This run uses the IHP SG13G2 PDK with a modified .lib file. The gates' delay, capacitance and power values were changed, so the results differ from those of the original IHP SG13G2. The other PDK files (.lef, .gds, wire RC) are unchanged.

$ cat src/rtl/msg_pkg.sv
// Shared constants, field positions and FSM state type for the message endpoint.
// Request and reply layouts are defined here once and sliced everywhere else.
package msg_pkg;

    localparam int W_MSG  = 64;
    localparam int W_DATA = 32;
    localparam int W_OPC  = 4;
    localparam int W_SRC  = 4;
    localparam int W_NODE = 4;
    localparam int W_ADDR = 3;
    localparam int N_REGS = 8;
    localparam int W_CNT  = 8;

    // Request fields
    localparam int OPC_LSB  = 60;
    localparam int SRC_LSB  = 56;
    localparam int ADDR_LSB = 53;
    localparam int RSVD_LSB = 32;
    localparam int W_RSVD   = 21;
    localparam int DATA_LSB = 0;

    // Reply fields; code and result share the request's opcode/data positions
    localparam int RPL_NODE_LSB = 56;
    localparam int RPL_ADDR_LSB = 53;
    localparam int RPL_SRC_LSB  = 49;

    localparam logic [W_OPC-1:0] OP_NOP   = 4'h0;
    localparam logic [W_OPC-1:0] OP_WRITE = 4'h1;
    localparam logic [W_OPC-1:0] OP_READ  = 4'h2;
    localparam logic [W_OPC-1:0] OP_ADD   = 4'h3;

    localparam logic [W_OPC-1:0] RC_RESP = 4'h8;
    localparam logic [W_OPC-1:0] RC_ERR  = 4'hF;

    localparam logic [W_CNT-1:0] ERR_CNT_MAX = 8'hFF;

    typedef enum logic [1:0] {
        IDLE,
        POP,
        EXEC,
        SEND
    } state_t;

    function automatic logic [W_MSG-1:0] build_reply(
        input logic [W_OPC-1:0]  code,
        input logic [W_NODE-1:0] node,
        input logic [W_ADDR-1:0] addr,
        input logic [W_SRC-1:0]  src,
        input logic [W_DATA-1:0] result
    );
        logic [W_MSG-1:0] r;
        r = '0;
        r[OPC_LSB      +: W_OPC]  = code;
        r[RPL_NODE_LSB +: W_NODE] = node;
        r[RPL_ADDR_LSB +: W_ADDR] = addr;
        r[RPL_SRC_LSB  +: W_SRC]  = src;
        r[DATA_LSB     +: W_DATA] = result;
        return r;
    endfunction

endpackage

$ cat src/rtl/msg_endpoint_if.sv
// Inbound/outbound FIFO handshake bundle; master is the FIFO side, slave the endpoint.
interface msg_endpoint_if;

    logic                      in_msg_rdy;
    logic [msg_pkg::W_MSG-1:0] in_msg;
    logic                      in_msg_ack;
    logic                      out_msg_rdy;
    logic [msg_pkg::W_MSG-1:0] out_msg;
    logic                      out_msg_ack;

    modport master (
        output in_msg_rdy, in_msg, out_msg_ack,
        input  in_msg_ack, out_msg_rdy, out_msg
    );

    modport slave (
        input  in_msg_rdy, in_msg, out_msg_ack,
        output in_msg_ack, out_msg_rdy, out_msg
    );

endinterface

$ cat src/rtl/msg_regfile.sv
// 8x32 register file: combinational read port, synchronous write port.
module msg_regfile
    import msg_pkg::*;
(
    input  logic              clk,
    input  logic              rst,
    input  logic [W_ADDR-1:0] rd_addr_i,
    output logic [W_DATA-1:0] rd_data_o,
    input  logic              we_i,
    input  logic [W_ADDR-1:0] wr_addr_i,
    input  logic [W_DATA-1:0] wr_data_i
);

    logic [W_DATA-1:0] mem_q [N_REGS];

    assign rd_data_o = mem_q[rd_addr_i];

    // NOTE: eight words are small enough to live in flops, so every entry
    // is cleared on reset; a RAM-backed file could not be reset like this.
    always_ff @(posedge clk) begin
        if (rst) begin
            for (int i = 0; i < N_REGS; i++) begin
                mem_q[i] <= '0;
            end
        end else if (we_i) begin
            mem_q[wr_addr_i] <= wr_data_i;
        end
    end

endmodule

$ cat src/rtl/msg_endpoint.sv
// Message endpoint: pops one request, executes it on the register file and
// presents the reply until the outbound FIFO acknowledges it.
module msg_endpoint
    import msg_pkg::*;
#(
    parameter logic [W_NODE-1:0] NODE_ID = 4'h0
) (
    input  logic             clk,
    input  logic             rst,
    msg_endpoint_if.slave    msg,
    output logic             busy,
    output logic [W_CNT-1:0] err_cnt
);

    state_t            state_q;
    logic [W_OPC-1:0]  opc_q;
    logic [W_SRC-1:0]  src_q;
    logic [W_ADDR-1:0] addr_q;
    logic [W_DATA-1:0] data_q;
    logic [W_MSG-1:0]  out_msg_q;
    logic [W_CNT-1:0]  err_cnt_q;

    logic [W_DATA-1:0] rd_data;
    logic [W_DATA-1:0] sum_d;
    logic [W_DATA-1:0] result_d;
    logic [W_DATA-1:0] wr_data_d;
    logic [W_OPC-1:0]  code_d;
    logic              we_d;
    logic              reply_d;
    logic              err_d;

    // The reserved request bits carry nothing the endpoint needs.
    logic unused_rsvd;
    assign unused_rsvd = ^msg.in_msg[RSVD_LSB +: W_RSVD];

    msg_regfile u_regfile (
        .clk       (clk),
        .rst       (rst),
        .rd_addr_i (addr_q),
        .rd_data_o (rd_data),
        .we_i      (we_d && (state_q == EXEC)),
        .wr_addr_i (addr_q),
        .wr_data_i (wr_data_d)
    );

    assign sum_d = rd_data + data_q;

    // NOTE: every output gets a default before the case so no path can
    // leave one unassigned and infer a latch.
    always_comb begin
        we_d      = 1'b0;
        wr_data_d = data_q;
        result_d  = '0;
        code_d    = RC_RESP;
        reply_d   = 1'b1;
        err_d     = 1'b0;
        case (opc_q)
            OP_NOP:   reply_d = 1'b0;
            OP_WRITE: begin
                we_d     = 1'b1;
                result_d = data_q;
            end
            OP_READ:  result_d = rd_data;
            OP_ADD: begin
                we_d      = 1'b1;
                wr_data_d = sum_d;
                result_d  = sum_d;
            end
            default: begin
                code_d   = RC_ERR;
                result_d = {{(W_DATA - W_OPC){1'b0}}, opc_q};
                err_d    = 1'b1;
            end
        endcase
    end

    // NOTE: all state here updates with non-blocking assignments so every
    // register samples pre-edge values regardless of statement order.
    always_ff @(posedge clk) begin
        if (rst) begin
            state_q   <= IDLE;
            opc_q     <= '0;
            src_q     <= '0;
            addr_q    <= '0;
            data_q    <= '0;
            out_msg_q <= '0;
            err_cnt_q <= '0;
        end else begin
            case (state_q)
                IDLE: if (msg.in_msg_rdy) begin
                    opc_q   <= msg.in_msg[OPC_LSB  +: W_OPC];
                    src_q   <= msg.in_msg[SRC_LSB  +: W_SRC];
                    addr_q  <= msg.in_msg[ADDR_LSB +: W_ADDR];
                    data_q  <= msg.in_msg[DATA_LSB +: W_DATA];
                    state_q <= POP;
                end
                POP:  state_q <= EXEC;
                EXEC: begin
                    if (reply_d) begin
                        out_msg_q <= build_reply(code_d, NODE_ID, addr_q, src_q, result_d);
                        state_q   <= SEND;
                    end else begin
                        state_q <= IDLE;
                    end
                    if (err_d && (err_cnt_q != ERR_CNT_MAX)) begin
                        err_cnt_q <= err_cnt_q + 8'd1;
                    end
                end
                SEND: if (msg.out_msg_ack) state_q <= IDLE;
                default: state_q <= IDLE;
            endcase
        end
    end

    assign msg.in_msg_ack  = (state_q == POP);
    assign msg.out_msg_rdy = (state_q == SEND);
    assign msg.out_msg     = out_msg_q;
    assign busy            = (state_q != IDLE);
    assign err_cnt         = err_cnt_q;

endmodule

$ cat src/flat_wrapper.sv
// flat-port wrapper written by rule: the top's interface ports become plain ports
module msg_endpoint_flat import msg_pkg::*;
#(
    parameter logic [W_NODE-1:0] NODE_ID = 4'h0
)
  (clk, rst, busy, err_cnt, msg_in_msg_rdy, msg_in_msg, msg_out_msg_ack, msg_in_msg_ack, msg_out_msg_rdy, msg_out_msg);
  msg_endpoint_if msg_i ();
  input  logic clk;
  input  logic rst;
  output logic busy;
  output logic [W_CNT-1:0] err_cnt;
  input wire logic [$bits(msg_i.in_msg_rdy)-1:0] msg_in_msg_rdy;
  input wire logic [$bits(msg_i.in_msg)-1:0] msg_in_msg;
  input wire logic [$bits(msg_i.out_msg_ack)-1:0] msg_out_msg_ack;
  output wire logic [$bits(msg_i.in_msg_ack)-1:0] msg_in_msg_ack;
  output wire logic [$bits(msg_i.out_msg_rdy)-1:0] msg_out_msg_rdy;
  output wire logic [$bits(msg_i.out_msg)-1:0] msg_out_msg;
  assign msg_i.in_msg_rdy = msg_in_msg_rdy;
  assign msg_i.in_msg = msg_in_msg;
  assign msg_i.out_msg_ack = msg_out_msg_ack;
  assign msg_in_msg_ack = msg_i.in_msg_ack;
  assign msg_out_msg_rdy = msg_i.out_msg_rdy;
  assign msg_out_msg = msg_i.out_msg;
  msg_endpoint #(.NODE_ID(NODE_ID)) u_core (.clk(clk), .rst(rst), .msg(msg_i), .busy(busy), .err_cnt(err_cnt));
endmodule
$ cat config.mk
export PLATFORM = ihp-sg13g2
export DESIGN_NAME = msg_endpoint_flat
export DESIGN_NICKNAME = d
export VERILOG_FILES = /design/src/rtl/msg_pkg.sv /design/src/rtl/msg_endpoint_if.sv /design/src/rtl/msg_regfile.sv /design/src/rtl/msg_endpoint.sv /design/src/flat_wrapper.sv
export SDC_FILE = /design/constraint.sdc
export NUM_CORES = 1
export LEC_CHECK = 0
export BUFFER_PORTS_ARGS = -buffer_cell sg13g2_buf_1
export CAP_MARGIN = 20
export CORE_UTILIZATION = 39
export CTS_CLUSTER_SIZE = 5
export DETAILED_ROUTE_END_ITERATION = 12
export LIB_FILES = /design/modified/sg13g2_stdcell_typ_1p20V_25C.lib
export PLACE_DENSITY = 0.66
export SYNTH_ARGS = -nofsm -noshare
export SYNTH_HDL_FRONTEND = slang
export SYNTH_SLANG_ARGS = --single-unit
$ cat constraint.sdc
create_clock -name clk -period 2.38 [get_ports clk]
set_clock_uncertainty 0.1 [all_clocks]
set_input_delay 0.714 -clock clk [delete_from_list [all_inputs] [get_ports clk]]
set_output_delay 0.714 -clock clk [all_outputs]
set_load 0.005 [all_outputs]
$ cat ihp-sg13g2_excerpts/config.mk
# From ihp-sg13g2/config.mk (excerpt)
# The design's config.mk overrides what is set with ?=.
export DONT_USE_CELLS += \
sg13g2_lgcp_1 \
sg13g2_sighold \
sg13g2_slgcp_1 \
sg13g2_dfrbp_2
export IO_PLACER_V ?= Metal2
export IO_PLACER_H ?= Metal3
export CORE_MARGIN ?= 17.5
export PLACE_DENSITY ?= 0.65
export MIN_ROUTING_LAYER    ?= Metal2
export MAX_ROUTING_LAYER    ?= Metal5
$ cat ihp-sg13g2_excerpts/tech.lef
# From ihp-sg13g2/lef/sg13g2_tech.lef (excerpt)
LAYER Metal2
  TYPE ROUTING ;
  DIRECTION VERTICAL ;
  PITCH 0.48 ;
  WIDTH 0.20 ;
END Metal2
LAYER Metal3
  TYPE ROUTING ;
  DIRECTION HORIZONTAL ;
  PITCH 0.42 ;
  WIDTH 0.20 ;
END Metal3
LAYER Metal4
  TYPE ROUTING ;
  DIRECTION VERTICAL ;
  PITCH 0.48 ;
  WIDTH 0.20 ;
END Metal4
LAYER Metal5
  TYPE ROUTING ;
  DIRECTION HORIZONTAL ;
  PITCH 0.42 ;
  WIDTH 0.20 ;
END Metal5
# From ihp-sg13g2/lef/sg13g2_stdcell.lef (excerpt)
SITE CoreSite
  CLASS CORE ;
  SIZE 0.48 BY 3.78 ;
END CoreSite
$ cat ihp-sg13g2_excerpts/setRC.tcl
# From ihp-sg13g2/setRC.tcl (excerpt)
# kohm/um and pF/um, for estimates until the routed wires are extracted.
set_layer_rc -layer Metal2 -resistance 2.53519E-03 -capacitance 1.69121E-04
set_layer_rc -layer Metal3 -resistance 1.54329E-03 -capacitance 1.82832E-04
set_layer_rc -layer Metal4 -resistance 6.31424E-04 -capacitance 1.66454E-04
set_layer_rc -layer Metal5 -resistance 6.84051E-04 -capacitance 8.57431E-05
set_wire_rc -signal -resistance 2.07259E-03 -capacitance 1.73072E-04
set_wire_rc -clock -resistance 2.48603E-03 -capacitance 1.44812E-04
$ cat ihp-sg13g2_excerpts/modified/cells.lib
/* modified .lib (not the original values) */
/* Excerpt of the modified library that the flow read. It holds, for a selection of cell families,
   the type with the most instances after synthesis (run 1). It also covers part of the worst setup
   path after layout (run 1). Some of that path's arcs have their delay table, with only the index
   points near the path's slews and loads. Of an arc's conditions, only those that set its delay on
   the path are kept. Further tables are examples, with their first few index points only.
   Everything else is left out. */
/* /design/modified/sg13g2_stdcell_typ_1p20V_25C.lib (modified) */
library (sg13g2_stdcell_typ_1p20V_25C) {
  delay_model : table_lookup;
  capacitive_load_unit (1,pf);
  leakage_power_unit : "1pW";
  time_unit : "1ns";
  voltage_unit : "1V";
  nom_voltage : 1.2;
  power_lut_template (POWER_7x7ds1) {
    variable_1 : input_transition_time;
    variable_2 : total_output_net_capacitance;
  }
  lu_table_template (TIMING_DELAY_7x7ds1) {
    variable_1 : input_net_transition;
    variable_2 : total_output_net_capacitance;
  }
  power_lut_template (passive_POWER_7x1ds1) {
    variable_1 : input_transition_time;
  }
  cell (sg13g2_a21oi_1) {
    area : 9.072;
    cell_leakage_power : 174.005;
    pin (Y) {
      direction : "output";
      function : "!((A1*A2)+B1)";
    }
    pin (A1) {
      direction : "input";
      capacitance : 0.0020796;
      rise_capacitance : 0.00206028;
      fall_capacitance : 0.00209892;
    }
    pin (A2) {
      direction : "input";
      capacitance : 0.00210415;
      rise_capacitance : 0.00213612;
      fall_capacitance : 0.00207218;
    }
    pin (B1) {
      direction : "input";
      capacitance : 0.00198602;
      rise_capacitance : 0.00203467;
      fall_capacitance : 0.00193738;
    }
  }
  cell (sg13g2_a221oi_1) {
    area : 14.5152;
    pin (Y) {
      direction : "output";
      function : "!((A1*A2)+(B1*B2)+C1)";
      timing () {
        related_pin : "B1";
        timing_sense : negative_unate;
        timing_type : combinational;
        when : "(A1 * !A2 * B2 * !C1)";
        cell_rise (TIMING_DELAY_7x7ds1) {
          index_1 ("0.0186, 0.0966");
          index_2 ("0.001, 0.0234");
          values ( \
            "0.0534439, 0.16589", \
            "0.0683788, 0.182532" \
          );
        }
      }
    }
    pin (A1) {
      direction : "input";
      capacitance : 0.00204692;
      rise_capacitance : 0.00202946;
      fall_capacitance : 0.00206438;
    }
    pin (A2) {
      direction : "input";
      capacitance : 0.0020717;
      rise_capacitance : 0.00210502;
      fall_capacitance : 0.00203839;
    }
    pin (B1) {
      direction : "input";
      capacitance : 0.00201793;
      rise_capacitance : 0.00201218;
      fall_capacitance : 0.00202367;
    }
    pin (B2) {
      direction : "input";
      capacitance : 0.00208421;
      rise_capacitance : 0.00212882;
      fall_capacitance : 0.0020396;
    }
    pin (C1) {
      direction : "input";
      capacitance : 0.00197057;
      rise_capacitance : 0.00202403;
      fall_capacitance : 0.00191712;
    }
  }
  cell (sg13g2_and2_1) {
    area : 9.072;
    cell_leakage_power : 154.123;
    pin (X) {
      direction : "output";
      function : "(A*B)";
    }
    pin (A) {
      direction : "input";
      capacitance : 0.0022883;
      rise_capacitance : 0.00228993;
      fall_capacitance : 0.00228667;
    }
    pin (B) {
      direction : "input";
      capacitance : 0.00228251;
      rise_capacitance : 0.00233055;
      fall_capacitance : 0.00223447;
    }
  }
  cell (sg13g2_and4_1) {
    area : 14.5152;
    pin (X) {
      direction : "output";
      function : "(A*B*C*D)";
      timing () {
        related_pin : "C";
        timing_sense : positive_unate;
        timing_type : combinational;
        cell_rise (TIMING_DELAY_7x7ds1) {
          index_1 ("0.0966, 0.174");
          index_2 ("0.001, 0.0234");
          values ( \
            "0.129548, 0.195516", \
            "0.146593, 0.213468" \
          );
        }
      }
    }
    pin (A) {
      direction : "input";
      capacitance : 0.00213279;
      rise_capacitance : 0.00212076;
      fall_capacitance : 0.00214483;
    }
    pin (B) {
      direction : "input";
      capacitance : 0.00224621;
      rise_capacitance : 0.00227723;
      fall_capacitance : 0.00221518;
    }
    pin (C) {
      direction : "input";
      capacitance : 0.00224207;
      rise_capacitance : 0.00228147;
      fall_capacitance : 0.00220267;
    }
    pin (D) {
      direction : "input";
      capacitance : 0.00224924;
      rise_capacitance : 0.00229713;
      fall_capacitance : 0.00220133;
    }
  }
  cell (sg13g2_buf_1) {
    area : 7.2576;
    cell_leakage_power : 148.928;
    pin (X) {
      direction : "output";
      function : "A";
    }
    pin (A) {
      direction : "input";
      capacitance : 0.00165227;
      rise_capacitance : 0.00167369;
      fall_capacitance : 0.00163086;
    }
  }
  cell (sg13g2_buf_2) {
    area : 9.072;
    pin (X) {
      direction : "output";
      function : "A";
      timing () {
        related_pin : "A";
        timing_sense : positive_unate;
        timing_type : combinational;
        cell_rise (TIMING_DELAY_7x7ds1) {
          index_1 ("0.0966, 0.174");
          index_2 ("0.0468, 0.078");
          values ( \
            "0.0889504, 0.112558", \
            "0.102832, 0.126475" \
          );
        }
      }
    }
    pin (A) {
      direction : "input";
      capacitance : 0.00191206;
      rise_capacitance : 0.00194399;
      fall_capacitance : 0.00188013;
    }
  }
  cell (sg13g2_dfrbpq_1) {
    area : 48.9888;
    cell_leakage_power : 643.25;
    pin (Q) {
      direction : "output";
      function : "IQ";
      timing () {
        related_pin : "CLK";
        timing_sense : non_unate;
        timing_type : rising_edge;
        cell_rise (TIMING_DELAY_7x7ds1) {
          index_1 ("0.0186, 0.0966");
          index_2 ("0.039, 0.0648");
          values ( \
            "0.166869, 0.212147", \
            "0.190974, 0.236027" \
          );
        }
      }
    }
    pin (CLK) {
      direction : "input";
      capacitance : 0.00199417;
      rise_capacitance : 0.00213793;
      fall_capacitance : 0.00182645;
      internal_power () {
        rise_power (passive_POWER_7x1ds1) {
          index_1 ("0.0186, 0.0966, 0.174");
          values ( \
            "0.00751182, 0.00724914, 0.00726709" \
          );
        }
      }
    }
    pin (D) {
      direction : "input";
      capacitance : 0.00102213;
      rise_capacitance : 0.00101486;
      fall_capacitance : 0.0010294;
    }
    pin (RESET_B) {
      direction : "input";
      capacitance : 0.0036624;
      rise_capacitance : 0.00366954;
      fall_capacitance : 0.00365643;
    }
    ff (IQ,IQN) {
      clear : "RESET_B'";
      clocked_on : "CLK";
      next_state : "D";
    }
  }
  cell (sg13g2_inv_1) {
    area : 5.4432;
    cell_leakage_power : 88.8345;
    pin (Y) {
      direction : "output";
      function : "!(A)";
      timing () {
        related_pin : "A";
        timing_sense : negative_unate;
        timing_type : combinational;
        cell_rise (TIMING_DELAY_7x7ds1) {
          index_1 ("0.0186, 0.0966, 0.174");
          index_2 ("0.001, 0.0234");
          values ( \
            "0.0108993, 0.0449954", \
            "0.0211117, 0.0675109", \
            "0.0262134, 0.0853459" \
          );
        }
      }
    }
    pin (A) {
      direction : "input";
      capacitance : 0.00209324;
      rise_capacitance : 0.00213102;
      fall_capacitance : 0.00205547;
    }
  }
  cell (sg13g2_mux2_1) {
    area : 18.144;
    cell_leakage_power : 445.874;
    pin (X) {
      direction : "output";
      function : "(!S*A0)+(S*A1)";
    }
    pin (A0) {
      direction : "input";
      capacitance : 0.00269713;
      rise_capacitance : 0.00273832;
      fall_capacitance : 0.00265594;
    }
    pin (A1) {
      direction : "input";
      capacitance : 0.00279807;
      rise_capacitance : 0.00283909;
      fall_capacitance : 0.00275705;
    }
    pin (S) {
      direction : "input";
      capacitance : 0.0048988;
      rise_capacitance : 0.00494369;
      fall_capacitance : 0.00485391;
    }
  }
  cell (sg13g2_mux4_1) {
    area : 38.1024;
    pin (X) {
      direction : "output";
      function : "(A0*(!S0*!S1))+(A1*(S0*!S1))+(A2*(!S0*S1))+(A3*(S0*S1))";
      timing () {
        related_pin : "A2";
        timing_sense : positive_unate;
        timing_type : combinational;
        cell_fall (TIMING_DELAY_7x7ds1) {
          index_1 ("0.0186, 0.0966, 0.174");
          index_2 ("0.0234, 0.039, 0.0648, 0.108");
          values ( \
            "0.193218, 0.223699, 0.270505, 0.345272", \
            "0.217825, 0.248645, 0.295109, 0.370047", \
            "0.237469, 0.268378, 0.315207, 0.39006" \
          );
        }
      }
    }
    pin (A0) {
      direction : "input";
      capacitance : 0.00269893;
      rise_capacitance : 0.0027411;
      fall_capacitance : 0.00265675;
    }
    pin (A1) {
      direction : "input";
      capacitance : 0.00267695;
      rise_capacitance : 0.00271653;
      fall_capacitance : 0.00263737;
    }
    pin (A2) {
      direction : "input";
      capacitance : 0.00269762;
      rise_capacitance : 0.00273812;
      fall_capacitance : 0.00265712;
    }
    pin (A3) {
      direction : "input";
      capacitance : 0.00275753;
      rise_capacitance : 0.00279689;
      fall_capacitance : 0.00271815;
    }
    pin (S0) {
      direction : "input";
      capacitance : 0.00800132;
      rise_capacitance : 0.00953574;
      fall_capacitance : 0.00646689;
    }
    pin (S1) {
      direction : "input";
      capacitance : 0.00486751;
      rise_capacitance : 0.0049211;
      fall_capacitance : 0.00481392;
    }
  }
  cell (sg13g2_nand3_1) {
    area : 9.072;
    cell_leakage_power : 203.141;
    pin (Y) {
      direction : "output";
      function : "!(A*B*C)";
      timing () {
        related_pin : "C";
        timing_sense : negative_unate;
        timing_type : combinational;
        cell_fall (TIMING_DELAY_7x7ds1) {
          index_1 ("0.0186, 0.0966");
          index_2 ("0.001, 0.0234");
          values ( \
            "0.0302901, 0.102032", \
            "0.0439332, 0.118594" \
          );
        }
      }
      internal_power () {
        related_pin : "C";
        rise_power (POWER_7x7ds1) {
          index_1 ("0.0186, 0.0966, 0.174");
          index_2 ("0.001, 0.0234");
          values ( \
            "0.00162986, 0.00163812", \
            "0.00148273, 0.00156418", \
            "0.00152423, 0.00152509" \
          );
        }
      }
    }
    pin (A) {
      direction : "input";
      capacitance : 0.00279338;
      rise_capacitance : 0.00282827;
      fall_capacitance : 0.00275849;
    }
    pin (B) {
      direction : "input";
      capacitance : 0.00291921;
      rise_capacitance : 0.00302146;
      fall_capacitance : 0.00281695;
    }
    pin (C) {
      direction : "input";
      capacitance : 0.00288979;
      rise_capacitance : 0.00300724;
      fall_capacitance : 0.00277235;
    }
  }
  cell (sg13g2_nor2_1) {
    area : 7.2576;
    cell_leakage_power : 101.167;
    pin (Y) {
      direction : "output";
      function : "!(A+B)";
      timing () {
        related_pin : "B";
        timing_sense : negative_unate;
        timing_type : combinational;
        cell_rise (TIMING_DELAY_7x7ds1) {
          index_1 ("0.0186, 0.0966, 0.174");
          index_2 ("0.001, 0.0234");
          values ( \
            "0.0262283, 0.124234", \
            "0.0431555, 0.150359", \
            "0.0522989, 0.174972" \
          );
        }
      }
    }
    pin (A) {
      direction : "input";
      capacitance : 0.00255417;
      rise_capacitance : 0.00253023;
      fall_capacitance : 0.00257811;
    }
    pin (B) {
      direction : "input";
      capacitance : 0.00245201;
      rise_capacitance : 0.00251393;
      fall_capacitance : 0.00239009;
    }
  }
  cell (sg13g2_o21ai_1) {
    area : 9.072;
    cell_leakage_power : 181.095;
    pin (Y) {
      direction : "output";
      function : "!((A1+A2)*B1)";
      timing () {
        related_pin : "A1";
        timing_sense : negative_unate;
        timing_type : combinational;
        cell_fall (TIMING_DELAY_7x7ds1) {
          index_1 ("0.174, 0.3294");
          index_2 ("0.001, 0.0234, 0.039");
          values ( \
            "0.0889871, 0.204235, 0.271312", \
            "0.110355, 0.252004, 0.326651" \
          );
        }
      }
      internal_power () {
        related_pin : "B1";
        rise_power (POWER_7x7ds1) {
          index_1 ("0.0186, 0.0966, 0.174");
          index_2 ("0.001, 0.0234");
          values ( \
            "0.00113925, 0.00148473", \
            "0.00103608, 0.00132595", \
            "0.00113583, 0.00122864" \
          );
        }
      }
    }
    pin (A1) {
      direction : "input";
      capacitance : 0.00333783;
      rise_capacitance : 0.00342954;
      fall_capacitance : 0.00324613;
    }
    pin (A2) {
      direction : "input";
      capacitance : 0.00330719;
      rise_capacitance : 0.00349226;
      fall_capacitance : 0.00312212;
    }
    pin (B1) {
      direction : "input";
      capacitance : 0.00317753;
      rise_capacitance : 0.00326662;
      fall_capacitance : 0.00308844;
    }
  }
  cell (sg13g2_or2_1) {
    area : 9.072;
    cell_leakage_power : 210.258;
    pin (X) {
      direction : "output";
      function : "(A+B)";
    }
    pin (A) {
      direction : "input";
      capacitance : 0.001975;
      rise_capacitance : 0.00196744;
      fall_capacitance : 0.00198255;
    }
    pin (B) {
      direction : "input";
      capacitance : 0.0018377;
      rise_capacitance : 0.00187917;
      fall_capacitance : 0.00179622;
    }
  }
  cell (sg13g2_or4_1) {
    area : 14.5152;
    pin (X) {
      direction : "output";
      function : "(A+B+C+D)";
      timing () {
        related_pin : "D";
        timing_sense : positive_unate;
        timing_type : combinational;
        cell_rise (TIMING_DELAY_7x7ds1) {
          index_1 ("0.0186, 0.0966");
          index_2 ("0.001, 0.0234");
          values ( \
            "0.0528781, 0.113977", \
            "0.0869818, 0.148933" \
          );
        }
      }
    }
    pin (A) {
      direction : "input";
      capacitance : 0.00207028;
      rise_capacitance : 0.00208082;
      fall_capacitance : 0.00205974;
    }
    pin (B) {
      direction : "input";
      capacitance : 0.00199772;
      rise_capacitance : 0.0020258;
      fall_capacitance : 0.00196965;
    }
    pin (C) {
      direction : "input";
      capacitance : 0.00197151;
      rise_capacitance : 0.0020123;
      fall_capacitance : 0.00193074;
    }
    pin (D) {
      direction : "input";
      capacitance : 0.00190583;
      rise_capacitance : 0.00198926;
      fall_capacitance : 0.00182241;
    }
  }
  cell (sg13g2_tiehi) {
    area : 7.2576;
    cell_leakage_power : 118.455;
    pin (L_HI) {
      direction : "output";
      function : "1";
    }
  }
  cell (sg13g2_xnor2_1) {
    area : 14.5152;
    cell_leakage_power : 286.307;
    pin (Y) {
      direction : "output";
      function : "!(A^B)";
      timing () {
        related_pin : "B";
        timing_sense : non_unate;
        timing_type : combinational;
        cell_rise (TIMING_DELAY_7x7ds1) {
          index_1 ("0.0186, 0.0966, 0.174");
          index_2 ("0.039, 0.0648");
          values ( \
            "0.189163, 0.2932", \
            "0.214575, 0.318695", \
            "0.239245, 0.343375" \
          );
        }
      }
    }
    pin (A) {
      direction : "input";
      capacitance : 0.00511583;
      rise_capacitance : 0.00514603;
      fall_capacitance : 0.00508563;
    }
    pin (B) {
      direction : "input";
      capacitance : 0.00463036;
      rise_capacitance : 0.00464975;
      fall_capacitance : 0.00461098;
    }
  }
}
Results with the modified .lib:
# Word-level counts from Yosys, hierarchy flattened
# Memories as Yosys holds them, arrays and structs flattened. A register that Yosys moved wholly into a read port is not among the register bits.
# Cells that the tools add are included.
dict set report totals {
  n_memories 1
  ramBits 256
  word_cells 51
  ff_bits 96
  in_bits 68
  out_inout_bits 75
}
# name depth word_bits read_ports rd_ports_with_merged_regs write_ports line_no
set memory_table {}
lappend memory_table {u_core.u_regfile.mem_q 8 32 1 1 8 msg_regfile.sv:14} ;# logic [W_DATA-1:0] mem_q [N_REGS];
dict set report classes {
  n_mux 19
  reduce_logical 12
  bitwise_logic 1
  add_sub_neg 2
  n_eq_ne 9
}
# cell count
set op_table {}
lappend op_table {{32-bit one-hot mux with 3 select lines} 1}
lappend op_table {{32-bit 2-to-1 mux} 2}
lappend op_table {{32-bit adder} 1}
lappend op_table {{32-bit OR reduction} 1}
lappend op_table {{3-bit 2-to-1 mux} 4}
lappend op_table {{8-bit by 1-bit adder with 8-bit output (second input constant)} 1}
lappend op_table {{4-bit by 2-bit == test with 1-bit output (second input constant)} 2}
lappend op_table {{1-bit 2-to-1 mux} 8}
lappend op_table {{8-bit != test (second input constant)} 1}
lappend op_table {{2-bit one-hot mux with 4 select lines} 1}
lappend op_table {{2-bit AND reduction} 4}
lappend op_table {{2-bit 2-to-1 mux} 3}
lappend op_table {{2-bit == test (second input constant)} 2}
lappend op_table {{4-bit by 1-bit == test with 1-bit output (second input constant)} 1}
lappend op_table {{4-bit zero test} 1}
lappend op_table {{2-bit != test (second input constant)} 2}
lappend op_table {{4-bit OR reduction} 1}
lappend op_table {{2-bit by 1-bit == test with 1-bit output (second input constant)} 1}
lappend op_table {{1-bit logical AND} 2}
lappend op_table {{2-bit zero test} 1}
lappend op_table {{2-bit nonzero test} 1}
lappend op_table {{2-bit OR reduction} 1}
lappend op_table {{1-bit NOT} 1}

# Logic depth before layout (Yosys ltp)
# Gate-level depths: netlist (run 1).
dict set report depth {
  word_depth 9
  mapped_depth 24
  depth_no_buf 13
}

# Hierarchy
# A second synthesis (run 1) with hierarchy kept.
dict set report unflattened {
  hier_cells 2003
  area_unflattened_um2 37356.9
}
# module cells_each seq_area_each_um2 area_per_inst_um2 instances
set modules_own_cells {}
lappend modules_own_cells {msg_regfile 993 12541.1 24351.1 1}
lappend modules_own_cells {msg_endpoint 1010 4604.9 13005.8 1}

# Least setup slack after synthesis (run 1)
# OpenSTA, ideal clock, no wires.
dict set report synth_path {
  kind {reg-to-reg}
  startpoint {reg (tool-made name)}
  endpoint {reg u_core.out_msg_q[27], in the netlist u_core.msg.out_msg[27]}
  path_slack_ps 748
  arrival_ps 1459
  path_stages_with_launch 18
  path_buffers 5
  setup_ps 73
  synth_period_minus_slack_ps 1632
  required_time_ps 2207
  path_cell_list {dfrbpq_1 > buf_16 > buf_16 > mux2_1 > mux4_1 > buf_8 > and2_1 > buf_4 > or4_1 > or3_1 > o21ai_1 > a221oi_1 > or3_1 > buf_4 > mux2_1 > and4_1 > nor2_1 > a21oi_1}
}
# item line_no
set synth_lines {}
lappend synth_lines {{to (signal assigned)} msg_endpoint.sv:100} ;# out_msg_q <= build_reply(code_d, NODE_ID, addr_q, src_q, result_d);
lappend synth_lines {{to (decl)} msg_endpoint.sv:20} ;# logic [W_MSG-1:0] out_msg_q;

# Cells and area after synthesis (run 1), for the excerpt's cell types
# cell_type count total_area_um2
set synth_cells_by_type {}
lappend synth_cells_by_type {dfrbpq_1 353 17293.0}
lappend synth_cells_by_type {o21ai_1 313 2839.5}
lappend synth_cells_by_type {nand3_1 281 2549.2}
lappend synth_cells_by_type {buf_1 249 1807.1}
lappend synth_cells_by_type {a21oi_1 121 1097.7}
lappend synth_cells_by_type {nor2_1 101 733.0}
lappend synth_cells_by_type {mux2_1 89 1614.8}
lappend synth_cells_by_type {mux4_1 52 1981.3}
lappend synth_cells_by_type {xnor2_1 47 682.2}
lappend synth_cells_by_type {inv_1 42 228.6}
lappend synth_cells_by_type {buf_2 30 272.2}
lappend synth_cells_by_type {and2_1 24 217.7}
lappend synth_cells_by_type {a221oi_1 22 319.3}
lappend synth_cells_by_type {or2_1 16 145.2}
lappend synth_cells_by_type {or4_1 7 101.6}
lappend synth_cells_by_type {and4_1 4 58.1}
lappend synth_cells_by_type {tiehi 1 7.3}
lappend synth_cells_by_type {{other types (21)} 439 4540.0}
lappend synth_cells_by_type {total 2191 36488.0}

# Worst setup path after layout (run 1), arc by arc
# With extracted wires. A load is pins plus wire; the timer also models wire resistance, so a delay can differ from the table's value at that load.
dict set report layout_launch {
  kind {reg-to-reg}
  launch_clk_at_ns 0.1397
}
# cell_type pins edge_in_out wire_delay_in_ns input_slew_ns load_cap_pF cell_delay_ns out_arrival_ns
set layout_path_arcs {}
lappend layout_path_arcs {dfrbpq_1 CLK->Q rise->rise 0.0000 0.0102 0.0642 0.2071 0.3468}
lappend layout_path_arcs {buf_2 A->X rise->rise 0.0024 0.1664 0.0546 0.1066 0.4558}
lappend layout_path_arcs {buf_1 A->X rise->rise 0.0015 0.0640 0.0376 0.0939 0.5512}
lappend layout_path_arcs {mux2_1 S->X rise->fall 0.0004 0.0856 0.0066 0.1414 0.6930}
lappend layout_path_arcs {mux4_1 A2->X fall->fall 0.0001 0.0336 0.0460 0.2398 0.9329}
lappend layout_path_arcs {a22oi_1 B1->Y fall->rise 0.0024 0.1245 0.0069 0.0741 1.0095}
lappend layout_path_arcs {or4_1 D->X rise->rise 0.0000 0.0602 0.0038 0.0787 1.0882}
lappend layout_path_arcs {a221oi_1 A1->Y rise->fall 0.0000 0.0264 0.0074 0.0468 1.1351}
lappend layout_path_arcs {o21ai_1 A2->Y fall->rise 0.0001 0.0492 0.0126 0.1517 1.2868}
lappend layout_path_arcs {and4_1 C->X rise->rise 0.0002 0.1542 0.0050 0.1540 1.4410}
lappend layout_path_arcs {nand3_1 C->Y rise->fall 0.0000 0.0367 0.0163 0.0829 1.5240}
lappend layout_path_arcs {a221oi_1 B1->Y fall->rise 0.0001 0.0820 0.0107 0.1149 1.6390}
lappend layout_path_arcs {xnor2_1 A->Y rise->fall 0.0002 0.1095 0.0048 0.0686 1.7077}
lappend layout_path_arcs {nor2_1 B->Y fall->rise 0.0000 0.0381 0.0058 0.0519 1.7597}
lappend layout_path_arcs {xnor2_1 B->Y rise->rise 0.0000 0.0496 0.0523 0.2515 2.0112}
lappend layout_path_arcs {o21ai_1 A1->Y rise->fall 0.0019 0.3131 0.0042 0.1283 2.1414}
dict set report layout_path_end {
  arrival_ns 2.1415
  required_time_ns 2.3322
  path_slack_ns 0.1908
}

Results with the modified .lib:
==> tab_implementation.tex, run 1 <==
\begin{tabular}{lr}
\hline
Metric & Value \\
\hline
\multicolumn{2}{l}{\textbf{Run status}} \\
\quad Status & complete, but fails checks \\
\quad Violations in the final reports & max-fanout violations \\
\multicolumn{2}{l}{\textbf{Floorplanning}} \\
\quad Die Wd & 341 um \\
\quad Die ar. & $\sim$0.12 mm\^{}2 \\
\quad Core footprint & around 0.092 mm\^{}2 \\
\quad I/O pin total & 143 \\
\quad Cell row count & 80 \\
\quad Effective utilization at floorplan & between 30\% and 40\% \\
\quad Die Ht & between 300 and 400 um \\
\quad Tapcell Cnt & 0 \\
\multicolumn{2}{l}{\textbf{Yosys}} \\
\quad Top cells by area, synth & sg13g2\_dfrbpq\_1 (47\%), sg13g2\_o21ai\_1 (7.8\%), sg13g2\_nand3\_1 (7.0\%) \\
\quad Synth area leader & sg13g2\_dfrbpq\_1 \\
\quad Count of state elements after synthesis & $\sim$350 \\
\quad Share of Yosys cell area claimed by the top area cell type & a little under half \\
\quad Number of instances in the synthesized netlist & 2,191 \\
\quad Most frequently used cell type in the post-synthesis netlist & sg13g2\_dfrbpq\_1 \\
\quad Post-Syn Area per Cell & 16.7 um\^{}2 \\
\quad Post-synthesis instance area & 0.0365 mm\^{}2 \\
\quad Number of unique standard cell types used by synthesis & 38 \\
\quad Post-synth top flop & sg13g2\_dfrbpq\_1 \\
\quad Warning count from the yosys run & 1 \\
\quad Sequential fraction of the synthesis area & about 47\% \\
\quad Synth top cells by count & sg13g2\_dfrbpq\_1 (353), sg13g2\_o21ai\_1 (313), sg13g2\_nand3\_1 (281) \\
\multicolumn{2}{l}{\textbf{Timing}} \\
\quad Number of pins exceeding their max-slew limit in the final report & 0 \\
\quad Post-Route Setup TNS & 0 ns \\
\quad Hold Violations, Final & 0 \\
\quad Max-fanout violation count & 1 \\
\quad Slew of the pin with the lowest slew margin & around 0.33 ns \\
\quad Slew headroom & approximately 87\% \\
\quad Unrepaired setup endpoints after global routing & no \\
\quad Top achievable clock speed & between 400 and 500 MHz \\
\quad Final number of setup-violating endpoints & 0 \\
\quad Fraction of the cycle the final worst path needs & roughly nine tenths \\
\quad Clock period minus final worst setup slack & 2.19 ns \\
\multicolumn{2}{l}{\textbf{Critical path}} \\
\quad CP Class & register to register \\
\quad Worst endpoint required time & roughly 2.3 ns \\
\quad CP arrival & 2.14 ns \\
\quad FF-to-FF setup slack & about 0.19 ns \\
\quad Worst R2R Path Depth & 15 \\
\quad Critical R2R Capture & u\_core.u\_regfile.mem\_q[3][30]\$\_SDFFCE\_PN0P\_ \\
\quad Element type at the critical path end & register \\
\quad Nature of the critical path startpoint & register \\
\quad Max Fanout on Critical Path & 8 \\
\multicolumn{2}{l}{\textbf{Clock tree}} \\
\quad Buffer cell driving the clock tree root & sg13g2\_buf\_16 \\
\quad CTS tree & done \\
\quad Total CTS buffers & 88 \\
\quad Clk sink count & between 300 and 400 \\
\quad Hold-fix buffers at CTS & 0 \\
\quad Post-cts repair resize count & 0 \\
\quad Number of H-tree branching levels & 4 \\
\quad Worst-path clk slew & about 0.010 ns \\
\quad Maximum clock path buffer count & 3 \\
\quad Clock insertion delay at the later pin of the skew report & about 0.14 ns \\
\quad Post-CTS repair timing setup buffer count & 0 \\
\multicolumn{2}{l}{\textbf{Placement}} \\
\quad Post-DP Area & between 0.03 and 0.04 mm\^{}2 \\
\quad HPWL after detailed placement & between 50 and 60 mm \\
\quad Port-buffer cells & 100 \\
\quad Final Wtd Congestion & approximately 0.48 \\
\multicolumn{2}{l}{\textbf{Final layout}} \\
\quad Synthesis-to-layout area growth & 18.3\% \\
\quad Ratio of cells with drive above 1 in the final layout & $\sim$4.6\% \\
\quad Net count, final & about 2,700 \\
\quad Antenna cell count & 0 \\
\quad Post-route design area & between 0.04 and 0.05 mm\^{}2 \\
\multicolumn{2}{l}{\textbf{Power}} \\
\quad Maximum ir drop on the vdd rail & 10.8 mV \\
\quad Total Power & $\sim$13 mW \\
\quad Total power divided by cell area & slightly above 300 mW/mm\^{}2 \\
\quad Standby leakage power & 6480 nW \\
\multicolumn{2}{l}{\textbf{Worst hold path}} \\
\quad Number of cells on the worst hold path & 2 \\
\quad Source of the worst hold timing path & u\_core.msg.out\_msg[63]\$\_SDFFE\_PP0P\_ \\
\quad Class of the tightest hold or removal check & register to register \\
\quad Hold Path Sink & u\_core.msg.out\_msg[63]\$\_SDFFE\_PP0P\_ \\
\multicolumn{2}{l}{\textbf{Drt}} \\
\quad Detailed-route via count & 16,800 \\
\quad Drt via density & 6.26 \\
\quad Pre-Repair DR Iteration Count & 4 \\
\quad Violation count after the first detailed-route iteration & between 800 and 900 \\
\quad Detailed-route wire length per cell & approximately 28 um \\
\quad Antenna Violating Nets Remaining & 0 \\
\quad Residual DRC count & 0 \\
\quad Wirelength, routed & $\sim$77 mm \\
\multicolumn{2}{l}{\textbf{Global route}} \\
\quad Global router's overall resource usage & 8.47\% \\
\quad Initial antenna violation count & 0 \\
\quad First-pass GRT wire length & approximately 120 mm \\
\quad Overflow left after global routing & 0 \\
\quad Vias in the first global route & between 15,000 and 20,000 \\
\quad Largest net degree at the start of global routing & 17 \\
\multicolumn{2}{l}{\textbf{Flow run}} \\
\quad Total of max-cap violations & 0 \\
\hline
\end{tabular}
[stage by stage]
stage | hold WS [ns] | util (%) | cells | worst slack [ns]
after floorplan | 0.0545 | - | 2563 | 0.748
after global placement | 0.0562 | 42.0 | 2590 | 0.244
after detailed placement | 0.0572 | 42.0 | 2590 | 0.216
after CTS | 0.0594 | 46.8 | 2688 | 0.198
after global routing | 0.0705 | 46.8 | 2688 | 0.0307
final | 0.0575 | 46.8 | 2688 | 0.191
[flip-flops by register name (all words and copies together) (netlist names), named ones only]
register	flops
u_core.state_q	2
u_core.addr_q	3
u_core.msg.out_msg	41
u_core.data_q	32
u_core.opc_q	4
u_core.src_q	4
u_core.u_regfile.mem_q	256
u_core.err_cnt	8
[worst max-delay path by stage]
stage	start	to	slack, ns	cells after the start
final	register	u_core.u_regfile.mem_q[3][30]$_SDFFCE_PN0P_	0.19	15
after global routing	register	u_core.u_regfile.mem_q[6][30]$_SDFFCE_PN0P_	0.03	15
after CTS	register	u_core.u_regfile.mem_q[3][30]$_SDFFCE_PN0P_	0.20	15
after detailed placement	register	u_core.u_regfile.mem_q[4][30]$_SDFFCE_PN0P_	0.22	15
after global placement	register	u_core.u_regfile.mem_q[4][30]$_SDFFCE_PN0P_	0.24	15
after floorplan	register	u_core.msg.out_msg[27]$_SDFFE_PP0P_	0.75	17
[cell type report]
| class | count | area (um^2) |
|---|---|---|
| clock buffers | 97 | 4400 |
| clock inverters | 1 | 7.26 |
| fillers | 5303 | 49200 |
| inverters | 44 | 243 |
| multi-input cells | 1470 | 16000 |
| flip-flops and latches | 353 | 17300 |
| tie cells | 374 | 2710 |
| repair buffers | 349 | 2550 |
[power breakdown]
part / total [mW] / switching [mW] / internal (mW)
logic: 0.680 / 0.454 / 0.225
registers: 5.63 / 0.0717 / 5.56
clock network: 6.79 / 1.81 / 4.97
total: 13.1 / 2.34 / 10.8
[critical path, cell delays in order (launching register included)]
cell             delay (ns)
sg13g2_dfrbpq_1        0.21
sg13g2_buf_2           0.11
sg13g2_buf_1           0.09
sg13g2_mux2_1          0.14
sg13g2_mux4_1          0.24
sg13g2_a22oi_1         0.07
sg13g2_or4_1           0.08
sg13g2_a221oi_1        0.05
sg13g2_o21ai_1         0.15
sg13g2_and4_1          0.15
sg13g2_nand3_1         0.08
sg13g2_a221oi_1        0.11
sg13g2_xnor2_1         0.07
sg13g2_nor2_1          0.05
sg13g2_xnor2_1         0.25
sg13g2_o21ai_1         0.13
[layout by cell type (no fill, tap or decap), drive strengths merged, types with 7 or more instances in the layout]
cell type and n:
buf 446, nand4 7, tiehi 353, mux4 52, xor2 20, nand2 202
and2 24, dfrbpq 353, a221oi 22, or3 7, nor3 33, or4 7
a21oi 123, o21ai 313, nor2b 19, nand3 281, or2 16, tielo 21
nand2b 16, xnor2 47, a22oi 38, nor2 109, a21o 23, mux2 89
inv 45
[per-layer routing]
layer   vias up  global-route usage (%)  routed length [um]
Metal5        -                       0                  67
Metal4        8                   0.120                2780
Metal3      439                    13.5               33900
Metal2     7848                    20.9               39800
Metal1     8545                       -                   -
[kinds of logic (layout without fill, tap and decap cells)]
| family | count (synthesis) | count (layout) | synth area share [%] |
|---|---|---|---|
| muxes | 141 | 141 | 9.86 |
| and+or+nand+nor | 743 | 743 | 17.5 |
| xor gates and xnor gates | 67 | 67 | 2.67 |
| buffers and inverters | 366 | 491 | 8.86 |
| AOI/OAI and AO/OA | 519 | 519 | 13.7 |
| other | 2 | 374 | 0.0398 |
| DFF | 353 | 353 | 47.4 |
Note: power is estimated with default switching activity, not from simulation.
==> inputs of run 2 (changes only) <==
--- a/config.mk
+++ b/config.mk
@@ -7,11 +7,11 @@
 export LEC_CHECK = 0
 export BUFFER_PORTS_ARGS = -buffer_cell sg13g2_buf_1
 export CAP_MARGIN = 20
-export CORE_UTILIZATION = 39
+export CORE_UTILIZATION = 60
 export CTS_CLUSTER_SIZE = 5
 export DETAILED_ROUTE_END_ITERATION = 12
 export LIB_FILES = /design/modified/sg13g2_stdcell_typ_1p20V_25C.lib
-export PLACE_DENSITY = 0.66
+export PLACE_DENSITY = 0.92
 export SYNTH_ARGS = -nofsm -noshare
 export SYNTH_HDL_FRONTEND = slang
 export SYNTH_SLANG_ARGS = --single-unit
Results with the modified .lib:
==> run 2 against run 1 <==
Net effect:
- the flow finishes with violations (max-fanout violations, negative setup slack)
- total power is 2.3% higher
- first-iteration DRC count increased to 3.8 times the previous value
- largest power group unchanged
- via count up 28%
- combinational power up 15%
- sequential power about the same
- critical path depth is 1 higher
- die area decreased by 32%
- routed wire length increased by 43%
- cell count rose by 0.26%
- core utilization rose by 26 points
- maximum frequency decreased by 8.7%
- cell area hardly changed
- largest cell class unchanged
==> tab_implementation.tex, run 2 (same netlist as run 1, synthesis figures left out) <==
\begin{tabular}{lr}
\hline
Metric & Value \\
\hline
\multicolumn{2}{l}{\textbf{Critical path}} \\
\quad CP Class & register to register \\
\quad Critical R2R Capture & u\_core.u\_regfile.mem\_q[7][19]\$\_SDFFCE\_PN0P\_ \\
\quad Worst R2R Path Depth & 16 (+1) \\
\quad Nature of the critical path startpoint & register \\
\quad Worst endpoint required time & 2.37 ns (+0.04 ns) \\
\quad Element type at the critical path end & register \\
\quad FF-to-FF setup slack & -0.02 ns (-0.21 ns) \\
\quad CP arrival & 2.39 ns (+0.25 ns) \\
\quad Max Fanout on Critical Path & 8 (unchanged) \\
\multicolumn{2}{l}{\textbf{Global route}} \\
\quad First-pass GRT wire length & 152 mm (+28\%) \\
\quad Global router's overall resource usage & 16.4\% (+7.9 points) \\
\quad Vias in the first global route & 19,400 (+15\%) \\
\quad Largest net degree at the start of global routing & 17 (unchanged) \\
\quad Initial antenna violation count & 0 (unchanged) \\
\quad Overflow left after global routing & 0 (unchanged) \\
\multicolumn{2}{l}{\textbf{Power}} \\
\quad Total power divided by cell area & 310 mW/mm\^{}2 (+2.2\%) \\
\quad Standby leakage power & 2580 nW (-60\%) \\
\quad Maximum ir drop on the vdd rail & 10.8 mV (-0.61\%) \\
\multicolumn{2}{l}{\textbf{Floorplanning}} \\
\quad Cell row count & 64 (-20\%) \\
\quad Die ar. & 0.0793 mm\^{}2 (-32\%) \\
\quad Die Ht & 282 um (-17\%) \\
\quad I/O pin total & 143 (unchanged) \\
\quad Effective utilization at floorplan & 61.3\% (+22 points) \\
\quad Core footprint & 0.0596 mm\^{}2 (-35\%) \\
\quad Tapcell Cnt & 0 (unchanged) \\
\quad Die Wd & 282 um (-17\%) \\
\multicolumn{2}{l}{\textbf{Clock tree}} \\
\quad Maximum clock path buffer count & 3 (unchanged) \\
\quad Clock insertion delay at the later pin of the skew report & 0.18 ns (+0.04 ns) \\
\quad Worst-path clk slew & 0.01 ns (about the same) \\
\quad Number of H-tree branching levels & 4 (unchanged) \\
\quad Buffer cell driving the clock tree root & sg13g2\_buf\_8 \\
\quad Total CTS buffers & 88 (unchanged) \\
\quad CTS tree & done \\
\quad Clk sink count & 353 (unchanged) \\
\quad Hold-fix buffers at CTS & 0 (unchanged) \\
\multicolumn{2}{l}{\textbf{Placement}} \\
\quad Final Wtd Congestion & 0.549 (+14\%) \\
\quad Placed cell count & 2,587 (-0.12\%) \\
\quad Port-buffer cells & 100 (unchanged) \\
\quad Pre-CTS setup slack & 0.128 ns (-0.0879 ns) \\
\quad HPWL after detailed placement & 60.0 mm (+1.3\%) \\
\multicolumn{2}{l}{\textbf{Final layout}} \\
\quad Largest register FFs & 256 (unchanged) \\
\quad Final core utilization & 72.5\% (+26 points) \\
\quad Ratio of cells with drive above 1 in the final layout & 4.64\% (+0.025 points) \\
\quad Antenna cell count & 0 (unchanged) \\
\quad Highest-count cells in the layout ignoring fill and taps & sg13g2\_dfrbpq\_1 (353), sg13g2\_tiehi (353), sg13g2\_buf\_1 (346), sg13g2\_o21ai\_1 (313), sg13g2\_nand3\_1 (281) \\
\quad Net count, final & 2,755 (+0.25\%) \\
\quad Number of non-filler instances in the completed layout & 2,695 (+0.26\%) \\
\quad Synthesis-to-layout area growth & 18.4\% (about the same) \\
\quad Largest register by flop count & u\_core.u\_regfile.mem\_q \\
\multicolumn{2}{l}{\textbf{Timing}} \\
\quad Unrepaired setup endpoints after global routing & yes \\
\quad Slew headroom & 83.1\% (-3.9 points) \\
\quad Hold Violations, Final & 0 (unchanged) \\
\quad Final setup margin & -0.0191 ns (-0.210 ns) \\
\quad Number of pins exceeding their max-slew limit in the final report & 0 (unchanged) \\
\quad Clock period minus final worst setup slack & 2.40 ns (+0.210 ns) \\
\quad Fraction of the cycle the final worst path needs & 101\% (+8.8 points) \\
\quad Slew of the pin with the lowest slew margin & 0.424 ns (+0.0977 ns) \\
\quad Post-Route Setup TNS & -0.0314 ns (-0.0314 ns) \\
\quad Final number of setup-violating endpoints & 3 (+3) \\
\quad Max-fanout violation count & 1 (unchanged) \\
\quad Top achievable clock speed & 417 MHz (-8.7\%) \\
\multicolumn{2}{l}{\textbf{Worst hold path}} \\
\quad Hold Path Sink & u\_core.msg.out\_msg[51]\$\_SDFFE\_PP0P\_ \\
\quad Number of cells on the worst hold path & 2 (unchanged) \\
\quad Source of the worst hold timing path & u\_core.msg.out\_msg[51]\$\_SDFFE\_PP0P\_ \\
\quad Class of the tightest hold or removal check & register to register \\
\multicolumn{2}{l}{\textbf{Drt}} \\
\quad Drt via density & 7.98 (+27\%) \\
\quad Detailed-route wire length per cell & 40.7 um (+43\%) \\
\quad Detailed-route via count & 21,500 (+28\%) \\
\quad Pre-Repair DR Iteration Count & 6 (+2) \\
\quad Wirelength, routed & 110 mm (+43\%) \\
\quad Residual DRC count & 0 (unchanged) \\
\quad Antenna Violating Nets Remaining & 0 (unchanged) \\
\quad Violation count after the first detailed-route iteration & 3,232 (+280\%) \\
\multicolumn{2}{l}{\textbf{Run status}} \\
\quad Status & complete, but fails checks \\
\quad Violations in the final reports & max-fanout violations, negative setup slack \\
\multicolumn{2}{l}{\textbf{Flow run}} \\
\quad Total of max-cap violations & 0 (unchanged) \\
\hline
\end{tabular}
==> run 2: routing by layer <==
metal,share of wire (%),routed length (um),global-route usage [%]
Metal5,0.81,889,0.133
Metal2,42,46200,42.1
Metal3,38,41700,21.9
Metal4,19,20900,4.06
==> run 2: repair_timing <==
action / CTS / global route
endpoints found under the setup margin: 2 / 26
gates resized for setup: 0 / 2
setup buffers: 1 / 9
pin swaps: 1 / 3
==> run 2: report_power, final <==
group	total [mW]	internal [mW]	switching, mW
logic	0.782	0.226	0.555
clock network	6.98	4.94	2.03
registers	5.63	5.56	0.0772
==> run 2: how the worst max path moves through the flow <==
stage | start | to | slack [ns] | depth (start not counted)
after global placement | register | u_core.u_regfile.mem_q[5][26]$_SDFFCE_PN0P_ | 0.25 | 14
final | register | u_core.u_regfile.mem_q[7][19]$_SDFFCE_PN0P_ | -0.02 | 16
after CTS | register | u_core.u_regfile.mem_q[3][27]$_SDFFCE_PN0P_ | 0.07 | 15
after global routing | register | u_core.u_regfile.mem_q[7][19]$_SDFFCE_PN0P_ | -0.04 | 16
after detailed placement | register | u_core.u_regfile.mem_q[4][23]$_SDFFCE_PN0P_ | 0.13 | 14
after floorplan | register | u_core.msg.out_msg[27]$_SDFFE_PP0P_ | 0.75 | 17
==> run 2: final cells by class <==
class                           count  area [um^2]
Clock inverter                      1         7.26
Timing Repair Buffer              356         2600
Multi-Input combinational cell   1470        16000
Tie cell                          374         2710
Sequential cell                   353        17300
Fill cell                        2044        16400
Clock buffer                       97         4380
Inverter                           44          243
==> run 2: metrics by stage <==
step                hold slack [ns]  cell area [um^2]  power (mW)
floorplan                    0.0545             39200        6.14
global placement             0.0567             38700        6.26
detailed placement           0.0650             38700        6.29
CTS                          0.0699             43100        13.1
global route                 0.0750             43200        13.6
finish                       0.0736             43200        13.4
==> run 2: worst max-delay path: stages (launching register included) <==
cell,delay [ns]
sg13g2_dfrbpq_1,0.20
sg13g2_buf_2,0.13
sg13g2_buf_1,0.10
sg13g2_buf_1,0.15
sg13g2_mux4_1,0.26
sg13g2_nor2_2,0.10
sg13g2_a21oi_2,0.03
sg13g2_a221oi_1,0.09
sg13g2_or3_1,0.16
sg13g2_o21ai_1,0.13
sg13g2_o21ai_1,0.18
sg13g2_o21ai_1,0.16
sg13g2_xnor2_1,0.15
sg13g2_nor2_2,0.04
sg13g2_xnor2_1,0.08
sg13g2_buf_1,0.11
sg13g2_o21ai_1,0.12
==> inputs of run 3 (changes only) <==
--- a/config.mk
+++ b/config.mk
@@ -11,7 +11,8 @@
 export CTS_CLUSTER_SIZE = 5
 export DETAILED_ROUTE_END_ITERATION = 12
 export LIB_FILES = /design/modified/sg13g2_stdcell_typ_1p20V_25C.lib
-export PLACE_DENSITY = 0.92
+export PLACE_DENSITY = 0.91
 export SYNTH_ARGS = -nofsm -noshare
 export SYNTH_HDL_FRONTEND = slang
+export SYNTH_HIERARCHICAL = 1
 export SYNTH_SLANG_ARGS = --single-unit
Results with the modified .lib:
==> run 3 against run 2 <==
Net effect:
- the run ends with max-fanout violations unresolved
- sequential power shrank 1%
- clock-buffer cell count did not move
- register-to-register slack improved by 0.17 ns
- global-route usage shrank 2.0 points
- routed wire length shrank 17%
- synthesized cell count decreased by 8.6%
- largest cell class is now multi-input combinational cells
==> tab_implementation.tex, run 3 <==
\begin{tabular}{lr}
\hline
Metric & Value \\
\hline
\multicolumn{2}{l}{\textbf{Timing}} \\
\quad Hold Violations, Final & 0 (unchanged) \\
\quad Slew headroom & 81.7\% (-1.4 points) \\
\quad Final number of setup-violating endpoints & 0 (-3) \\
\quad Post-Route Setup TNS & 0 ns (+0.0314 ns) \\
\quad Slew of the pin with the lowest slew margin & 0.459 ns (+0.0349 ns) \\
\quad Clock period minus final worst setup slack & 2.23 ns (-0.172 ns) \\
\quad Number of pins exceeding their max-slew limit in the final report & 0 (unchanged) \\
\quad Max-fanout violation count & 1 (unchanged) \\
\quad Fraction of the cycle the final worst path needs & 93.6\% (-7.2 points) \\
\quad Unrepaired setup endpoints after global routing & no \\
\quad Top achievable clock speed & 449 MHz (+7.7\%) \\
\multicolumn{2}{l}{\textbf{Drt}} \\
\quad Violation count after the first detailed-route iteration & 1,850 (-43\%) \\
\quad Antenna Violating Nets Remaining & 0 (unchanged) \\
\quad Metal2 Wirelength & 44.1 mm (-4.6\%) \\
\quad Length of routed Metal4 wiring & 11.3 mm (-46\%) \\
\quad Residual DRC count & 0 (unchanged) \\
\quad Detailed-route wire length per cell & 36.3 um (-11\%) \\
\quad Metal3 routed wirelength & 35.7 mm (-14\%) \\
\quad Wirelength, routed & 91.2 mm (-17\%) \\
\quad Detailed-route via count & 17,800 (-17\%) \\
\quad Pre-Repair DR Iteration Count & 5 (-1) \\
\quad Drt via density & 7.08 (-11\%) \\
\multicolumn{2}{l}{\textbf{Placement}} \\
\quad Placed cell count & 2,411 (-6.8\%) \\
\quad HPWL after detailed placement & 55.6 mm (-7.4\%) \\
\quad Port-buffer cells & 100 (unchanged) \\
\quad Post-DP Area & 0.0394 mm\^{}2 (+1.7\%) \\
\quad Final Wtd Congestion & 0.455 (-17\%) \\
\multicolumn{2}{l}{\textbf{Clock tree}} \\
\quad Hold-fix buffers at CTS & 0 (unchanged) \\
\quad CTS tree & done \\
\quad Clock insertion delay at the later pin of the skew report & 0.18 ns (about the same) \\
\quad Buffer cell driving the clock tree root & sg13g2\_buf\_8 \\
\quad Clk sink count & 350 (-0.85\%) \\
\quad Number of H-tree branching levels & 4 (unchanged) \\
\quad Worst-path clk slew & 0.01 ns (about the same) \\
\quad Total CTS buffers & 87 (-1.1\%) \\
\quad Maximum clock path buffer count & 3 (unchanged) \\
\multicolumn{2}{l}{\textbf{Run status}} \\
\quad Status & complete, but fails checks \\
\quad Violations in the final reports & max-fanout violations \\
\multicolumn{2}{l}{\textbf{Worst hold path}} \\
\quad Source of the worst hold timing path & u\_core/src\_q[1]\$\_SDFFE\_PP0P\_ \\
\quad Class of the tightest hold or removal check & register to register \\
\multicolumn{2}{l}{\textbf{Final layout}} \\
\quad Post-route design area & 0.0438 mm\^{}2 (+1.5\%) \\
\quad Number of non-filler instances in the completed layout & 2,514 (-6.7\%) \\
\quad Net count, final & 2,574 (-6.6\%) \\
\quad Ratio of cells with drive above 1 in the final layout & 5.25\% (+0.61 points) \\
\quad Largest register FFs & 256 (unchanged) \\
\quad Most frequent standard cell in the layout excluding fill and tap cells & sg13g2\_tiehi \\
\quad Largest register by flop count & u\_core/u\_regfile/mem\_q \\
\quad Number of inserted filler cells in the final layout & 2,158 (+5.6\%) \\
\quad Synthesis-to-layout area growth & 17.3\% \\
\quad Antenna cell count & 0 (unchanged) \\
\quad Highest-count cells in the layout ignoring fill and taps & sg13g2\_tiehi (350), sg13g2\_dfrbpq\_1 (349), sg13g2\_mux2\_1 (295), sg13g2\_buf\_1 (284), sg13g2\_nor2b\_1 (259) \\
\multicolumn{2}{l}{\textbf{Global route}} \\
\quad Overflow left after global routing & 0 (unchanged) \\
\quad Vias in the first global route & 17,200 (-11\%) \\
\quad Global router's overall resource usage & 14.4\% (-2.0 points) \\
\quad Initial antenna violation count & 0 (unchanged) \\
\quad First-pass GRT wire length & 135 mm (-11\%) \\
\quad Largest net degree at the start of global routing & 17 (unchanged) \\
\multicolumn{2}{l}{\textbf{Yosys}} \\
\quad Share of Yosys cell area claimed by the top area cell type & 45.9\% (-1.5 points) \\
\quad Fraction of the mapped netlist area in simple logic gates & 15.2\% (-2.3 points) \\
\quad Post-synth top flop & sg13g2\_dfrbpq\_1 \\
\quad XOR/XNOR share of the synthesized area & 3.19\% (+0.52 points) \\
\quad Most frequently used cell type in the post-synthesis netlist & sg13g2\_dfrbpq\_1 \\
\quad Synth top cells by count & sg13g2\_dfrbpq\_1 (350), sg13g2\_mux2\_1 (298), sg13g2\_nor2b\_1 (259) \\
\quad Number of instances in the synthesized netlist & 2,003 (-8.6\%) \\
\quad Mux share of post-synthesis cell area & 21.0\% (+11 points) \\
\quad Post-synthesis instance area & 0.0374 mm\^{}2 (+2.4\%) \\
\quad Sequential fraction of the synthesis area & 45.9\% (-1.5 points) \\
\quad Largest family of logic cells by synthesized area & multiplexers \\
\quad Number of unique standard cell types used by synthesis & 38 (unchanged) \\
\quad Top cells by area, synth & sg13g2\_dfrbpq\_1 (46\%), sg13g2\_mux2\_1 (14\%), sg13g2\_mux4\_1 (6.5\%) \\
\quad Synth area leader & sg13g2\_dfrbpq\_1 \\
\quad Post-synthesis compound-gate area fraction & 6.63\% (-7.1 points) \\
\quad Count of state elements after synthesis & 350 (-0.85\%) \\
\quad Warning count from the yosys run & 5 (+4) \\
\quad Post-Syn Area per Cell & 18.7 um\^{}2 (+12\%) \\
\multicolumn{2}{l}{\textbf{Power}} \\
\quad Total power divided by cell area & 300 mW/mm\^{}2 (-3.4\%) \\
\quad Cell internal power dissipation & 10.7 mW (-0.61\%) \\
\quad Sequential Power Share & 42.4\% (+0.3 points) \\
\quad Clock network power share & 52.4\% (+0.3 points) \\
\quad Sw frac & 18.8\% (-1.1 points) \\
\quad Maximum ir drop on the vdd rail & 4.61 mV (-57\%) \\
\quad Switching power total & 2.47 mW (-7.3\%) \\
\quad Fraction of power consumed by combinational cells & 5.2\% (-0.6 points) \\
\quad Standby leakage power & 2680 nW (+4.1\%) \\
\multicolumn{2}{l}{\textbf{Floorplanning}} \\
\quad Die Wd & 285 um (+1.0\%) \\
\quad Cell row count & 65 (+1.6\%) \\
\quad Core footprint & 0.0612 mm\^{}2 (+2.8\%) \\
\quad Tapcell Cnt & 0 (unchanged) \\
\quad Die Ht & 285 um (+1.0\%) \\
\quad Die ar. & 0.0810 mm\^{}2 (+2.1\%) \\
\quad Effective utilization at floorplan & 61.0\% (-0.22 points) \\
\quad I/O pin total & 143 (unchanged) \\
\multicolumn{2}{l}{\textbf{Critical path}} \\
\quad Worst path slowest cell & sg13g2\_xnor2\_1 \\
\quad Buffers \& Inverters on Critical Path & 4 (unchanged) \\
\quad Critical path's top delay family & buffers and inverters \\
\quad Start point of the critical path & u\_core/addr\_q[2]\$\_SDFFE\_PP0P\_ \\
\quad Launch instance of the worst register-to-register path & u\_core/addr\_q[2]\$\_SDFFE\_PP0P\_ \\
\quad Max Fanout on Critical Path & 8 (unchanged) \\
\quad Worst endpoint required time & 2.38 ns (about the same) \\
\quad CP arrival & 2.23 ns (-0.16 ns) \\
\quad CP Class & register to register \\
\quad Worst path cell trace & buf\_2, buf\_1, buf\_1, mux4\_1, mux2\_1, xnor2\_1, nor4\_1, buf\_1, and4\_1, o21ai\_1, a21oi\_1, xnor2\_1, nor2\_1, xnor2\_1, mux2\_1 \\
\quad Worst stage delay on the critical path & 0.21 ns (-0.05 ns) \\
\quad Nature of the critical path startpoint & register \\
\quad Element type at the critical path end & register \\
\multicolumn{2}{l}{\textbf{Flow run}} \\
\quad Total of max-cap violations & 0 (unchanged) \\
\hline
\end{tabular}
## run 3: metrics by stage
step | hold slack, ns | utilization (%) | total power, mW | setup WS (ns)
after global routing | 0.0749 | 71.6 | 13.4 | 0.00425
after detailed placement | 0.0619 | 64.4 | 6.18 | 0.105
after global placement | 0.0568 | 64.4 | 6.15 | 0.169
after floorplan | 0.0545 | - | 6.01 | 0.579
after CTS | 0.0615 | 71.5 | 13.0 | 0.0234
final | 0.0699 | 71.6 | 13.1 | 0.153
## run 3: logic make-up (layout without fill, tap and decap cells)
kind of cell / Yosys count / count (layout)
flip-flops: 350 / 350
AO/OA/AOI/OAI: 247 / 247
buffers and inverters: 291 / 434
multiplexers: 362 / 362
other: 3 / 371
XOR/XNOR: 82 / 82
AND/OR/NAND/NOR: 668 / 668
## run 3: routing by layer
metal	share of wire (%)	global-route usage, %
Metal5	0.11	0
Metal3	39	19.7
Metal4	12	2.57
Metal2	48	37.6
## run 3: layout make-up
| type | instances | area (um^2) | area share [%] |
|---|---|---|---|
| clock buffers | 97 | 4380 | 9.99 |
| inverters | 37 | 201 | 0.459 |
| multi-input cells | 1359 | 17200 | 39.2 |
| flip-flops and latches | 350 | 17100 | 39.1 |
| tie cells | 371 | 2690 | 6.14 |
| repair buffers | 300 | 2210 | 5.05 |
## run 3: worst paths after layout
| path | end | slack, ns | depth (start not counted) |
|---|---|---|---|
| min | u_core/src_q[1]$_SDFFE_PP0P_ | 0.07 | 2 |
| max | u_core/u_regfile/mem_q[5][27]$_SDFFCE_PN0P_ | 0.15 | 15 |
| max reg2reg | u_core/u_regfile/mem_q[5][27]$_SDFFCE_PN0P_ | 0.15 | 15 |
| min reg2reg | u_core/src_q[1]$_SDFFE_PP0P_ | 0.07 | 2 |
## run 3: power by group through the flow
stage               clock network [mW]  logic, mW  registers [mW]
floorplan                            0      0.485            5.53
global placement                     0      0.578            5.57
detailed placement                   0      0.600            5.58
CTS                               6.81      0.637            5.56
global route                      7.07      0.739            5.57
finish                            6.88      0.689            5.57
## run 3: worst register-to-register path, stage delays in order (launching register included)
cell and delay (ns):
sg13g2_dfrbpq_2 0.15, sg13g2_buf_2 0.11, sg13g2_buf_1 0.19, sg13g2_buf_1 0.16, sg13g2_mux4_1 0.20, sg13g2_mux2_1 0.16, sg13g2_xnor2_1 0.09, sg13g2_nor4_1 0.13
sg13g2_buf_1 0.07, sg13g2_and4_1 0.14, sg13g2_o21ai_1 0.07, sg13g2_a21oi_1 0.08, sg13g2_xnor2_1 0.09, sg13g2_nor2_1 0.07, sg13g2_xnor2_1 0.21, sg13g2_mux2_1 0.13
## run 3: timing repair
item	4_1_cts	5_1_grt
setup buffers	0	6
resized for setup	0	8
endpoints found under the setup margin	0	49
